--- src/rtl/prefetch_queue.sv ---
// prefetch_queue: instruction prefetch buffer in front of an AXI4-Lite read
// port. It keeps at most DEPTH reads either in flight or buffered, tags each
// returned word with its fetch address and hands entries out in fetch order.
// Build option: define PREFETCH_ACCESS_FAULT_EN to turn a non-OKAY rresp into
// an instruction access fault (cause 1, IR forced to zero) carried with the
// entry; without it rresp is ignored and the exception outputs stay zero.
//
// Handshakes: a transfer happens on a rising clock edge where valid and ready
// are both high. A producer that has raised valid keeps valid and its payload
// unchanged until that edge. This holds for AR, R and valid_out/ready_in.
module prefetch_queue #(
   parameter int          DEPTH      = 4,
   parameter logic [31:0] RESET_ADDR = 32'h0000_0000
) (
   input  logic        clk,
   input  logic        reset,
   input  logic        flush_in,
   input  logic [31:0] flush_addr,
   output logic        valid_out,
   input  logic        ready_in,
   output logic [31:0] PC_out,
   output logic [31:0] IR_out,
   output logic        exc_pend_out,
   output logic [31:0] exc_cause_out,
   output logic [31:0] imem_axi_araddr,
   output logic [2:0]  imem_axi_arprot,
   output logic        imem_axi_arvalid,
   input  logic        imem_axi_arready,
   input  logic [31:0] imem_axi_rdata,
   input  logic [1:0]  imem_axi_rresp,
   input  logic        imem_axi_rvalid,
   output logic        imem_axi_rready
);
   localparam int AW = $clog2(DEPTH);
   localparam int CW = AW + 1;

   logic [31:0]   pc_mem [DEPTH];
   logic [31:0]   ir_mem [DEPTH];
   logic [AW-1:0] rd_ptr, wr_ptr;
   logic [CW-1:0] count, outstanding, discard;
   logic [CW-1:0] count_n, out_n, disc_n;
   logic [CW:0]   used;
   logic [31:0]   fetch_addr;  // next address to request after the current one
   logic [31:0]   hold_addr;   // address of an AR waiting for arready
   logic [31:0]   resp_pc;     // fetch address of the oldest live outstanding read
   logic          ar_hold;     // an AR was presented and not yet accepted
   logic          ar_stale;    // the held AR predates a flush; its data is dropped
   logic [31:0]   wr_ir;
   logic          ar_hs, ar_new, ar_late;
   logic          r_hs, r_take, r_drop, push, pop;

   // Every buffered entry, live read and doomed read owns one slot; a new
   // read is only requested while a slot is free, so rready can stay high.
   assign used             = (CW+1)'(count) + (CW+1)'(outstanding) + (CW+1)'(discard);
   assign imem_axi_arvalid = ~reset & (ar_hold | (~flush_in & (used < (CW+1)'(DEPTH))));
   assign imem_axi_araddr  = ar_hold ? hold_addr : fetch_addr;
   assign imem_axi_arprot  = 3'b110;
   assign imem_axi_rready  = 1'b1;

   assign ar_hs   = imem_axi_arvalid & imem_axi_arready;
   assign ar_late = ar_hs & ar_hold & ar_stale;
   assign ar_new  = ar_hs & ~(ar_hold & ar_stale);
   assign r_hs    = imem_axi_rvalid;
   assign r_drop  = r_hs & (discard != '0);
   assign r_take  = r_hs & (discard == '0);
   assign push    = r_take & ~flush_in;
   assign pop     = valid_out & ready_in & ~flush_in;

   assign valid_out = (count != '0);
   assign PC_out    = pc_mem[rd_ptr];
   assign IR_out    = ir_mem[rd_ptr];

`ifdef PREFETCH_ACCESS_FAULT_EN
   logic fault;
   logic exc_mem [DEPTH];
   assign fault         = (imem_axi_rresp != 2'b00);
   assign wr_ir         = fault ? 32'h0000_0000 : imem_axi_rdata;
   assign exc_pend_out  = exc_mem[rd_ptr];
   assign exc_cause_out = {31'd0, exc_mem[rd_ptr]};

   // Fault flag storage alongside the PC/IR entries.
   always_ff @(posedge clk) begin
      if (push) exc_mem[wr_ptr] <= fault;
   end
`else
   logic unused_rresp;
   assign unused_rresp  = ^imem_axi_rresp;
   assign wr_ir         = imem_axi_rdata;
   assign exc_pend_out  = 1'b0;
   assign exc_cause_out = 32'd0;
`endif

   // Occupancy bookkeeping; a flush moves every live read (and any read the
   // slave accepts in the flush cycle) into the discard count, minus a
   // response that returns in that same cycle.
   always_comb begin
      count_n = count;
      out_n   = outstanding;
      disc_n  = discard;
      if (flush_in) begin
         count_n = '0;
         out_n   = '0;
         disc_n  = discard + outstanding + CW'(ar_hs) - CW'(r_hs);
      end else begin
         count_n = count + CW'(push) - CW'(pop);
         out_n   = outstanding + CW'(ar_new) - CW'(r_take);
         disc_n  = discard + CW'(ar_late) - CW'(r_drop);
      end
   end

   // Control state: pointers, counters, fetch address and the AR hold latch.
   always_ff @(posedge clk or posedge reset) begin
      if (reset) begin
         rd_ptr      <= '0;
         wr_ptr      <= '0;
         count       <= '0;
         outstanding <= '0;
         discard     <= '0;
         fetch_addr  <= RESET_ADDR;
         hold_addr   <= RESET_ADDR;
         resp_pc     <= RESET_ADDR;
         ar_hold     <= 1'b0;
         ar_stale    <= 1'b0;
      end else begin
         count       <= count_n;
         outstanding <= out_n;
         discard     <= disc_n;
         ar_hold     <= imem_axi_arvalid & ~imem_axi_arready;
         if (imem_axi_arvalid & ~imem_axi_arready & ~ar_hold) hold_addr <= fetch_addr;
         if (flush_in) begin
            rd_ptr     <= '0;
            wr_ptr     <= '0;
            fetch_addr <= flush_addr;
            resp_pc    <= flush_addr;
            ar_stale   <= ar_hold & ~imem_axi_arready;
         end else begin
            if (push) begin
               wr_ptr  <= wr_ptr + AW'(1);
               resp_pc <= resp_pc + 32'd4;
            end
            if (pop) rd_ptr <= rd_ptr + AW'(1);
            if (ar_new) fetch_addr <= fetch_addr + 32'd4;
            if (ar_hs) ar_stale <= 1'b0;
         end
      end
   end

   // Entry storage; responses return in order, so the entry PC is resp_pc.
   always_ff @(posedge clk) begin
      if (push) begin
         pc_mem[wr_ptr] <= resp_pc;
         ir_mem[wr_ptr] <= wr_ir;
      end
   end
endmodule

--- config.mk ---
export PLATFORM = asap7
export DESIGN_NAME = prefetch_queue
export DESIGN_NICKNAME = d
export VERILOG_FILES = /design/src/rtl/prefetch_queue.sv
export SDC_FILE = /design/constraint.sdc
export NUM_CORES = 1
export LEC_CHECK = 0
export ABC_AREA = 1
export BUFFER_PORTS_ARGS = -buffer_cell BUFx4_ASAP7_75t_R
export CAP_MARGIN = 5
export CORE_MARGIN = 1
export CORE_UTILIZATION = 64
export CORNER = BC
export DETAILED_ROUTE_END_ITERATION = 12
export PLACE_DENSITY = 0.87
export SYNTH_ARGS = -nofsm -noshare
export SYNTH_HDL_FRONTEND = slang
export SYNTH_SLANG_ARGS = --single-unit
--- constraint.sdc ---
# times in ps, capacitances in fF
create_clock -name clk -period 1350 [get_ports clk]
set_input_delay 337.5 -clock clk [delete_from_list [all_inputs] [get_ports clk]]
set_output_delay 337.5 -clock clk [all_outputs]
set_load 2 [all_outputs]
==> results of run 1 <==
==> cell type report <==
class | instances | share of cell area, %
Tie cell | 146 | 2.174
Clock buffer | 74 | 3.712
Inverter | 103 | 1.568
Timing Repair Buffer | 177 | 6.318
Tap cell | 150 | 1.489
Sequential cell | 365 | 39.47
Multi-Input combinational cell | 1382 | 45.23
Clock inverter | 2 | 0.03970
==> state kept, by name, summed over array words and instances (netlist names) <==
signal / cells
outstanding: 3
fetch_addr: 32
pc_mem: 128
resp_pc: 30
hold_addr: 32
rd_ptr: 2
discard: 3
ar_hold: 1
count: 3
ir_mem: 128
ar_stale: 1
wr_ptr: 2
==> layer usage <==
metal | global-route usage, % | part of all wire, % | up-vias
M7 | 0 | 0 | -
M6 | 0 | 0 | 0
M5 | 2.680 | 2.9 | 0
M4 | 3.081 | 11 | 162
M3 | 24.57 | 49 | 1131
M2 | 28.74 | 38 | 9972
M1 | - | - | 6871
==> cell usage after synthesis (7+ instances only) <==
cell | number | area (µm²)
BUFx2 | 157 | 11.45
XOR2x2 | 34 | 5.453
AND2x2 | 45 | 3.937
DFFASRHQNx1 | 109 | 41.32
AO21x1 | 442 | 38.67
AND3x1 | 18 | 1.575
NAND2x1 | 312 | 27.29
DFFHQNx1 | 256 | 74.65
AO221x1 | 12 | 1.750
OA21x2 | 209 | 21.33
FAx1 | 7 | 1.429
OAI21x1 | 38 | 4.432
BUFx3 | 8 | 0.6998
AOI21x1 | 28 | 3.266
OR4x1 | 7 | 0.7144
NOR2x1 | 195 | 17.06
INVx1 | 100 | 4.374
==> path summary, 6_finish.rpt <==
path / slack [ps] / depth (start not counted) / end
max reg2reg: 953 / 12 / hold_addr[27]
min in group asynchronous: 316 / 2 / hold_addr[1]
min: 39 / 1 / fetch_addr[4]
max in group asynchronous: 906 / 3 / resp_pc[26]
max: 559 / 5 / imem_axi_arvalid
min reg2reg: 39 / 1 / fetch_addr[4]
==> kinds of logic (layout without fill, tap and decap cells) <==
family	Yosys count	count (layout)	synth area share, %
adders and majority gates	7	7	0.5370
DFF	365	365	43.59
buffers and inverters	273	356	6.537
other	2	146	0.03288
xor gates and xnor gates	38	38	2.291
AOI/OAI and AO/OA	734	734	26.34
and+or+nand+nor	603	603	20.68
==> per-stage QoR <==
step / util, % / power [mW] / worst slack, ps / instances / hold WS, ps
after global placement: 68.44 / 1.506 / 546.2 / 2321 / 38.13
after detailed placement: 68.59 / 1.524 / 540.0 / 2323 / 38.33
after floorplan: - / 1.342 / 578.1 / 2166 / 36.87
final: 71.26 / 1.859 / 558.9 / 2399 / 39.21
after CTS: 71.26 / 1.862 / 547.4 / 2399 / 39.12
after global routing: 71.26 / 1.915 / 551.4 / 2399 / 40.16
==> power groups by stage <==
stage               sequential, mW  combinational, mW  clock [mW]
detailed placement           0.732              0.792           0
global route                 0.728              0.828       0.360
CTS                          0.721              0.796       0.346
global placement             0.729              0.777           0
finish                       0.721              0.794       0.344
floorplan                    0.720              0.622           0
==> metrics.md, run 1 <==
| Metric | Value |
|---|---|
| Synthesis-stage register bit count | between 300 and 400 |
| Largest net degree at the start of global routing | 130 |
| TritonCTS clock tree | done |
| Top FF cell, synth | DFFHQNx1 |
| M2 WL | ~1.9 mm |
| Crit-path max FO | 56 |
| Row count | 75 |
| Initial Util | about 65% |
| Final period util | about three fifths |
| Drt drc | 0 |
| Vias in the first global route | approximately 17,000 |
| CP top delay family | buffers and inverters |
| Sequential fraction of the synthesis area | approximately 44% |
| Initial DRC count | between 200 and 300 |
| Setup TNS Final | 0 ps |
| Syn Inst Count | 2,022 |
| Gr ovfl total | 0 |
| Final-report hold violation count | 0 |
| Fin Clk Skew | between 5 and 6 ps |
| Max-Cap Viols | 0 |
| DPL Wire Length | 3.237 mm |
| Worst skew pair latency | approximately 75 ps |
| Synth Warn # | 1 |
| Placed inst area | between 200 and 300 µm² |
| Most frequent cells in the layout | 442 x AO21x1, 310 x NAND2x1, 256 x DFFHQNx1 |
| First-pass DRT Iterations | 4 |
| Nets | 2,296 |
| CTS sink count | about 370 |
| Clock Tree Root | BUFx4 |
| Buffer and inverter count on the worst path | 2 |
| Crit Path Class | in2out |
| Worst-Margin Slew | between 300 and 400 ps |
| Clock transition at path regs | ~12 ps |
| Area of the multi-input gates | roughly 130 µm² |
| Pwr dens | 6328 nW/µm² |
| Max Slew Vio Count | 4 |
| P_sw | just over 0.6 mW |
| Hold path start | fetch_addr[4] |
| Crit end category | primary output |
| Combinational Power Share | 42.7% |
| Num CTS Buffers | 42 |
| Outcome | finished with violations |
| Routed Antenna Nets | 0 |
| Async S/R FF share, synth | 29.86% |
| Ratio of cells with drive above 1 in the final layout | 25.17% |
| Vias per inst | 7.560 |
| Hold Path Class | reg2reg |
| Vias post-DR | around 18,000 |
| Clock power share | a little under a fifth |
| Endpoints failing setup | 0 |
| Synth cell types | 38 |
| DIE AREA | about 500 µm² |
| Mean Syn Cell Area | 0.1316 µm² |
| # hold bufs at CTS | 0 |
| WP data arrival | about 450 ps |
| Register area | between 100 and 150 µm² |
| Largest stage delay on the critical path | 37 ps |
| Worst r2r src | discard[1] |
| Num ports | 207 |
| GRT Util Overall | approximately 12% |
| Slew HR | -0.1940% |
| # H-tree levels | 2 |
| Post-Syn Area | between 200 and 300 µm² |
| Required time worst endpoint | slightly above 1000 ps |
| Routed M4 length | 551 µm |
| Maximum VDD drop | 0.002347 V |
| Startpoint Class | input port |
| Die Y | roughly 22 µm |
| Fin crit period | between 700 and 800 ps |
| I/O Buffers | roughly 170 |
| RSZ-0062 raised after global routing | false |
| Internal Power | 1.254 mW |
| Post-cts sizing count | 0 |
| Longest Clk Path Bufs | 3 |
| CP max stage cell | BUFx4 |
| M3 routed WL | 2.463 mm |
| Most common cell after layout, fill and taps aside | AO21x1 |
| P&R area growth vs syn | 10.42% |
| CP Launch Point | flush_in |
| Sequential Power Share | 38.8% |
| First-pass GRT wire length | 8.194 mm |
| Failing checks | slew limit |
| Leakage | around 170 nW |
| Die width | ~22 µm |
| Setup bufs post-CTS | 0 |
| Core ar. | between 400 and 500 µm² |
| Routability cong. | ~0.55 |
| Net Sw Frac | between 30% and 40% |
| Worst path cell trace | BUFx4 -> AOI21x1 -> AOI21x1 -> NOR2x2 -> BUFx4 |
| Routed WL | approximately 5.1 mm |
| Ant diodes | 0 |
| Fmax | approximately 1300 MHz |
| Final Cell Area | 293.8 µm² |
| # fillers | approximately 2,100 |
| Routed wire per std cell | 2.111 µm |
(Power assumes the default switching activity.)
==> inputs of run 2 (changes only) <==
--- a/config.mk
+++ b/config.mk
@@ -9,10 +9,10 @@
 export BUFFER_PORTS_ARGS = -buffer_cell BUFx4_ASAP7_75t_R
 export CAP_MARGIN = 5
 export CORE_MARGIN = 1
-export CORE_UTILIZATION = 64
+export CORE_UTILIZATION = 60
 export CORNER = BC
 export DETAILED_ROUTE_END_ITERATION = 12
-export PLACE_DENSITY = 0.87
+export PLACE_DENSITY = 0.82
 export SYNTH_ARGS = -nofsm -noshare
 export SYNTH_HDL_FRONTEND = slang
 export SYNTH_SLANG_ARGS = --single-unit
==> constraint.sdc (replaced) <==
# times in ps, capacitances in fF
create_clock -name clk -period 740 [get_ports clk]
set_input_delay 185 -clock clk [delete_from_list [all_inputs] [get_ports clk]]
set_output_delay 185 -clock clk [all_outputs]
set_load 2 [all_outputs]
==> run 2 against run 1 <==
  * The run still ends with slew limit unresolved
  * Power increased by 81%
  * Core utilization decreased by 4.0 points
  * Clock power increased by 75%
  * Critical endpoint is now IR_out[24]
  * Final area unchanged
  * Count of clock-buffer cells in the layout decreased by 5
  * Global-route usage decreased by 0.77 points
  * Largest cell class unchanged
  * Critical path depth unchanged
  * Register-to-register slack got worse by 620 ps
  * Final cell count increased by 0.33%
  * Sequential share of layout area unchanged
==> metrics.md, run 2 (synthesized netlist as in run 1, its figures left out) <==
| Metric | Value |
|---|---|
| Worst-case reg-to-reg path depth | 13 (+1) |
| Most common cell after layout, fill and taps aside | AO21x1 |
| Worst skew pair latency | 77 ps (+2 ps) |
| Clock power share | 17.9% (-0.6 points) |
| CTS sink count | 365 (unchanged) |
| Startpoint Class | flop |
| Die Y | 23.06 µm (+3.0%) |
| Area of the multi-input gates | 132.9 µm² (unchanged) |
| Crit-path max FO | 129 (+130%) |
| Endpoints failing setup | 0 (unchanged) |
| Setup TNS Final | 0 ps (unchanged) |
| Longest Clk Path Bufs | 3 (unchanged) |
| Row count | 77 (+2.7%) |
| GRT Util Overall | 11.31% (-0.77 points) |
| Sequential Power Share | 39.3% (+0.5 points) |
| Leakage | 174.3 nW (about the same) |
| Register area | 116.0 µm² (unchanged) |
| Net Sw Frac | 32.84% (+0.31 points) |
| Crit Path Class | reg2out |
| Hold Path End | fetch_addr[4] |
| Clock Tree Root | BUFx4 |
| Vias post-DR | 17,832 (-1.7%) |
| Worst Hold Depth | 1 (unchanged) |
| WP data arrival | 359 ps (-95 ps) |
| Drt drc | 0 (unchanged) |
| Vias in the first global route | 16,578 (-2.8%) |
| Slew HR | -7.007% (-6.8 points) |
| Nets | 2,302 (+0.26%) |
| DPL Wire Length | 3.245 mm (+0.24%) |
| Setup bufs post-CTS | 0 (unchanged) |
| Combinational Power Share | 42.7% (about the same) |
| Routed WL | 5.034 mm (-0.59%) |
| Largest net degree at the start of global routing | 130 (unchanged) |
| Fin worst setup slack | 196.0 ps (-362.9 ps) |
| Final Cell Area | 293.8 µm² (unchanged) |
| Clock transition at path regs | 13 ps (about the same) |
| CP Launch Point | rd_ptr[0] |
| First-pass DRT Iterations | 4 (unchanged) |
| Placed inst area | 283.1 µm² (+0.13%) |
| I/O Buffers | 167 (unchanged) |
| Setup slack, reg-to-reg | 335 ps (-618 ps) |
| Die width | 23.06 µm (+3.0%) |
| Crit end category | primary output |
| Final-report hold violation count | 0 (unchanged) |
| P&R area growth vs syn | 10.42% (unchanged) |
| Fmax | 1838 MHz |
| Internal Power | 2.254 mW (+80%) |
| First-pass GRT wire length | 8.104 mm (-1.1%) |
| RSZ-0062 raised after global routing | false |
| Reg2reg end | fetch_addr[28] |
| Routed wire per std cell | 2.091 µm (-0.92%) |
| Initial Util | 60.93% (-3.6 points) |
| Num CTS Buffers | 43 (+2.4%) |
| Maximum VDD drop | 0.004784 V (+100%) |
| Layout Utilization | 67.27% (-4.0 points) |
| Post-cts sizing count | 0 (unchanged) |
| Gr ovfl total | 0 (unchanged) |
| Final period util | around three quarters |
| DIE AREA | 531.7 µm² (+6.1%) |
| Hold Path Class | reg2reg |
| Fin crit period | 544.0 ps |
| Required time worst endpoint | 555 ps (-457 ps) |
| P_sw | 1.102 mW (+82%) |
| WHS | 39.94 ps (+0.7260 ps) |
| Core ar. | 436.7 µm² (+5.9%) |
| Vias per inst | 7.408 (-2.0%) |
| Max-Cap Viols | 0 (unchanged) |
| Failing checks | slew limit |
| Hold path start | fetch_addr[4] |
| Ratio of cells with drive above 1 in the final layout | 25.34% (+0.18 points) |
| Routed Antenna Nets | 0 (unchanged) |
| # hold bufs at CTS | 0 (unchanged) |
| Pwr dens | 11,420 nW/µm² (+81%) |
| Worst r2r src | discard[1] |
| Most frequent cells in the layout | 442 x AO21x1, 310 x NAND2x1, 256 x DFFHQNx1 |
| TritonCTS clock tree | done |
| Initial DRC count | 290 (-2.7%) |
| Top Registers | ir_mem: 128 flops, pc_mem: 128 flops |
| Pre-CTS setup slack | 242.7 ps (-297.2 ps) |
| Routability cong. | 0.5447 (-0.35%) |
| Num ports | 207 (unchanged) |
| Ant diodes | 0 (unchanged) |
| Max Slew Vio Count | 30 (+26) |
| Outcome | finished with violations |
| Fin Clk Skew | 6.153 ps (+0.1820 ps) |
| # H-tree levels | 2 (unchanged) |
| Worst-Margin Slew | 342.4 ps (+21.80 ps) |
| # fillers | 2,184 (+5.8%) |
-- run 2: metal layers --
layer	track usage, %	vias up	wire (µm)
M1	-	6881	-
M2	27.50	9761	1948
M3	22.55	1032	2434
M4	2.975	158	524
M5	2.345	0	126
M6	0	0	0
M7	0	-	0
-- run 2: critical path, stage by stage, from the launching register on --
cell and delay (ps):
DFFASRHQNx1 51, BUFx6f 29, AO21x1 52, AO21x1 18, NAND2x1 10, BUFx4 20
-- run 2: area by class of cell --
| cell class | count | share of cell area (%) |
|---|---|---|
| clock inverter | 6 | 0.2184 |
| clock buffer | 69 | 3.404 |
| multi-input combinational | 1382 | 45.23 |
| sequential | 365 | 39.47 |
| tap | 154 | 1.529 |
| tie | 146 | 2.174 |
| timing repair buffer | 182 | 6.407 |
| inverter | 103 | 1.568 |
-- run 2: worst max-delay path by stage --
| stage | end | slack, ps | cells after the start |
|---|---|---|---|
| after global placement | pc_mem[1][0] | 242 | 8 |
| after detailed placement | pc_mem[1][1] | 243 | 8 |
| after floorplan | discard[2] | 121 | 8 |
| final | IR_out[24] | 196 | 5 |
| after CTS | imem_axi_arvalid | 229 | 9 |
| after global routing | IR_out[27] | 198 | 5 |
-- run 2: power by group through the flow --
stage	registers [mW]	logic [mW]	clock network, mW
after floorplan	1.31	1.13	0
after global placement	1.34	1.42	0
after detailed placement	1.34	1.43	0
after CTS	1.32	1.44	0.607
after global routing	1.33	1.50	0.631
final	1.32	1.43	0.602
-- run 2: per-stage QoR --
stage | cells | power [mW]
2_1_floorplan | 2166 | 2.448
3_3_place_gp | 2332 | 2.752
3_5_place_dp | 2332 | 2.772
4_1_cts | 2407 | 3.363
5_1_grt | 2407 | 3.461
6_report | 2407 | 3.356
==> inputs of run 3 (changes only) <==
--- a/config.mk
+++ b/config.mk
@@ -9,10 +9,10 @@
 export BUFFER_PORTS_ARGS = -buffer_cell BUFx4_ASAP7_75t_R
 export CAP_MARGIN = 5
 export CORE_MARGIN = 1
-export CORE_UTILIZATION = 60
+export CORE_UTILIZATION = 54
 export CORNER = BC
 export DETAILED_ROUTE_END_ITERATION = 12
-export PLACE_DENSITY = 0.82
+export PLACE_DENSITY = 0.78
 export SYNTH_ARGS = -nofsm -noshare
 export SYNTH_HDL_FRONTEND = slang
 export SYNTH_SLANG_ARGS = --single-unit
==> constraint.sdc (replaced) <==
# times in ps, capacitances in fF
create_clock -name clk -period 490 [get_ports clk]
set_input_delay 122.5 -clock clk [delete_from_list [all_inputs] [get_ports clk]]
set_output_delay 122.5 -clock clk [all_outputs]
set_load 2 [all_outputs]
==> run 3 against run 2 <==
  * The run now ends clean
  * Core utilization is 6.4 points lower
  * Clock power increased by 54%
  * First-iteration DRC count increased by 23%
  * Count of clock-buffer cells in the layout is 42 lower
  * Sequential share of layout area shrank 0.12 points
  * Final cell count down 0.75%
==> metrics.md, run 3 (synthesized netlist as in run 1, its figures left out) <==
| Metric | Value |
|---|---|
| Worst Hold Depth | 1 (unchanged) |
| Setup slack, reg-to-reg | 119 ps (-216 ps) |
| Setup bufs post-CTS | 0 (unchanged) |
| Worst-case reg-to-reg path depth | 13 (unchanged) |
| Fin Clk Skew | 7.934 ps (+1.781 ps) |
| P&R area growth vs syn | 10.75% |
| Crit-path max FO | 5 (-96%) |
| TritonCTS clock tree | done |
| GR Util M4 | 2.476% (-0.50 points) |
| Ratio of cells with drive above 1 in the final layout | 24.43% (-0.92 points) |
| Outcome | finished clean |
| Routed Antenna Nets | 0 (unchanged) |
| Endpoints failing setup | 0 (unchanged) |
| Max-Cap Viols | 0 (unchanged) |
| Reg2reg end | fetch_addr[28] |
| Vias post-DR | 17,722 (-0.62%) |
| Routability cong. | 0.5507 (+1.1%) |
| Hold Path End | fetch_addr[4] |
| I/O Buffers | 167 (unchanged) |
| Nets | 2,292 (-0.43%) |
| Setup TNS Final | 0 ps (unchanged) |
| Die Y | 24.20 µm (+4.9%) |
| Fin crit period | 437.2 ps |
| Worst-Margin Slew | 223.8 ps (-118.6 ps) |
| Worst skew pair latency | 70 ps (-7 ps) |
| # hold bufs at CTS | 0 (unchanged) |
| Initial Util | 54.95% (-6.0 points) |
| Longest Clk Path Bufs | 3 (unchanged) |
| Top Usage Layer GRT | M2 |
| Core ar. | 484.2 µm² (+11%) |
| Worst r2r src | outstanding[1] |
| Hold path start | fetch_addr[4] |
| Leakage | 176.4 nW (+1.2%) |
| Startpoint Class | flop |
| Clock transition at path regs | 17 ps (+4 ps) |
| GRT Util Overall | 10.47% (-0.84 points) |
| Row count | 81 (+5.2%) |
| Crit Path Class | reg2out |
| Layout Utilization | 60.86% (-6.4 points) |
| Vias per inst | 7.418 (+0.13%) |
| WP data arrival | 315 ps (-44 ps) |
| Routed WL | 5.146 mm (+2.2%) |
| Num CTS Buffers | 21 (-51%) |
| Final-report hold violation count | 0 (unchanged) |
| Maximum VDD drop | 0.006388 V (+34%) |
| Routed wire per std cell | 2.154 µm (+3.0%) |
| Vias in the first global route | 16,452 (-0.76%) |
| Most common cell after layout, fill and taps aside | AO21x1 |
| M2 WL | 2.029 mm (+4.2%) |
| Top Registers | ir_mem: 128 flops, pc_mem: 128 flops |
| Num ports | 207 (unchanged) |
| DPL Wire Length | 3.406 mm (+5.0%) |
| Most frequent cells in the layout | 442 x AO21x1, 310 x NAND2x1, 256 x DFFHQNx1 |
| Fmax | 2287 MHz |
| Placed inst area | 284.5 µm² (+0.49%) |
| M3 routed WL | 2.486 mm (+2.1%) |
| Final Cell Area | 294.7 µm² (+0.30%) |
| Die width | 24.20 µm (+4.9%) |
| Drt drc | 0 (unchanged) |
| M3 global-route usage | 20.92% (-1.6 points) |
| Final period util | between 80% and 90% |
| Hold Path Class | reg2reg |
| Initial DRC count | 356 (+23%) |
| First-pass GRT wire length | 8.257 mm (+1.9%) |
| Clock Tree Root | BUFx8 |
| Required time worst endpoint | 368 ps (-188 ps) |
| Pwr dens | 17,240 nW/µm² (+51%) |
| Global Route M2 Usage | 26.06% (-1.4 points) |
| Routed M4 length | 483 µm (-7.8%) |
| CTS sink count | 365 (unchanged) |
| First-pass DRT Iterations | 4 (unchanged) |
| Gr ovfl total | 0 (unchanged) |
| DIE AREA | 585.5 µm² (+10%) |
| Slew HR | 30.07% (+37 points) |
| # H-tree levels | 1 (-1) |
| Post-cts sizing count | 0 (unchanged) |
| Largest net degree at the start of global routing | 130 (unchanged) |
| Max Slew Vio Count | 0 (-100%) |
| RSZ-0062 raised after global routing | false |
| Ant diodes | 0 (unchanged) |
| Crit end category | primary output |
-- run 3: cell count changes in the layout (fill, tap and decap cells not counted), sizes merged --
cell     delta
BUF        -30
INV         +1
CKINVDC     +3
-- run 3: routing by layer --
| metal | share of wire [%] | vias up |
|---|---|---|
| M1 | - | 6845 |
| M2 | 39 | 9809 |
| M3 | 48 | 943 |
| M4 | 9.4 | 125 |
| M5 | 2.8 | 0 |
| M6 | 0 | 0 |
| M7 | 0 | - |
-- run 3: cell type report --
type,count,area (µm²)
repair buffers,194,19.99
multi-input cells,1382,132.9
well taps,162,4.724
flip-flops and latches,365,116.0
inverters,103,4.607
fillers,2475,189.5
tie cells,146,6.386
clock buffers,27,8.238
clock inverters,10,1.881
-- run 3: how the worst max path moves through the flow --
stage / start / end / slack, ps / cells after the start
2_1_floorplan: reset / discard[2] / 71 / 8
3_3_place_gp: flush_in / fetch_addr[28] / 111 / 10
3_5_place_dp: flush_in / discard[2] / 106 / 11
4_1_cts: discard[1] / imem_axi_arvalid / 52 / 9
5_1_grt: outstanding[1] / imem_axi_arvalid / 41 / 9
6_report: outstanding[1] / imem_axi_arvalid / 53 / 9
-- run 3: metrics by stage --
step	setup slack [ps]	total power, mW	instances	hold slack, ps
2_1_floorplan	71.21	3.696	2166	36.87
3_3_place_gp	111.0	4.160	2352	37.76
3_5_place_dp	106.0	4.188	2352	38.67
4_1_cts	52.48	5.099	2389	38.82
5_1_grt	40.61	5.239	2389	39.83
6_report	52.76	5.080	2389	39.06
-- run 3: critical path: stages (launching register included) --
cell and delay, ps:
DFFASRHQNx1 65, FAx1 62, INVx1 17, AOI21x1 13, NAND2x1 13, AOI21x1 10, AOI21x1 12, AOI21x1 15
NOR2x2 14, BUFx4 22
-- run 3: report_power, final --
group	switching (mW)	leakage (nW)	total (mW)	internal [mW]
registers	0.299	46.3	1.99	1.69
clock network	0.430	9.21	0.928	0.498
logic	0.968	121	2.17	1.20
total	1.70	176	5.08	3.38
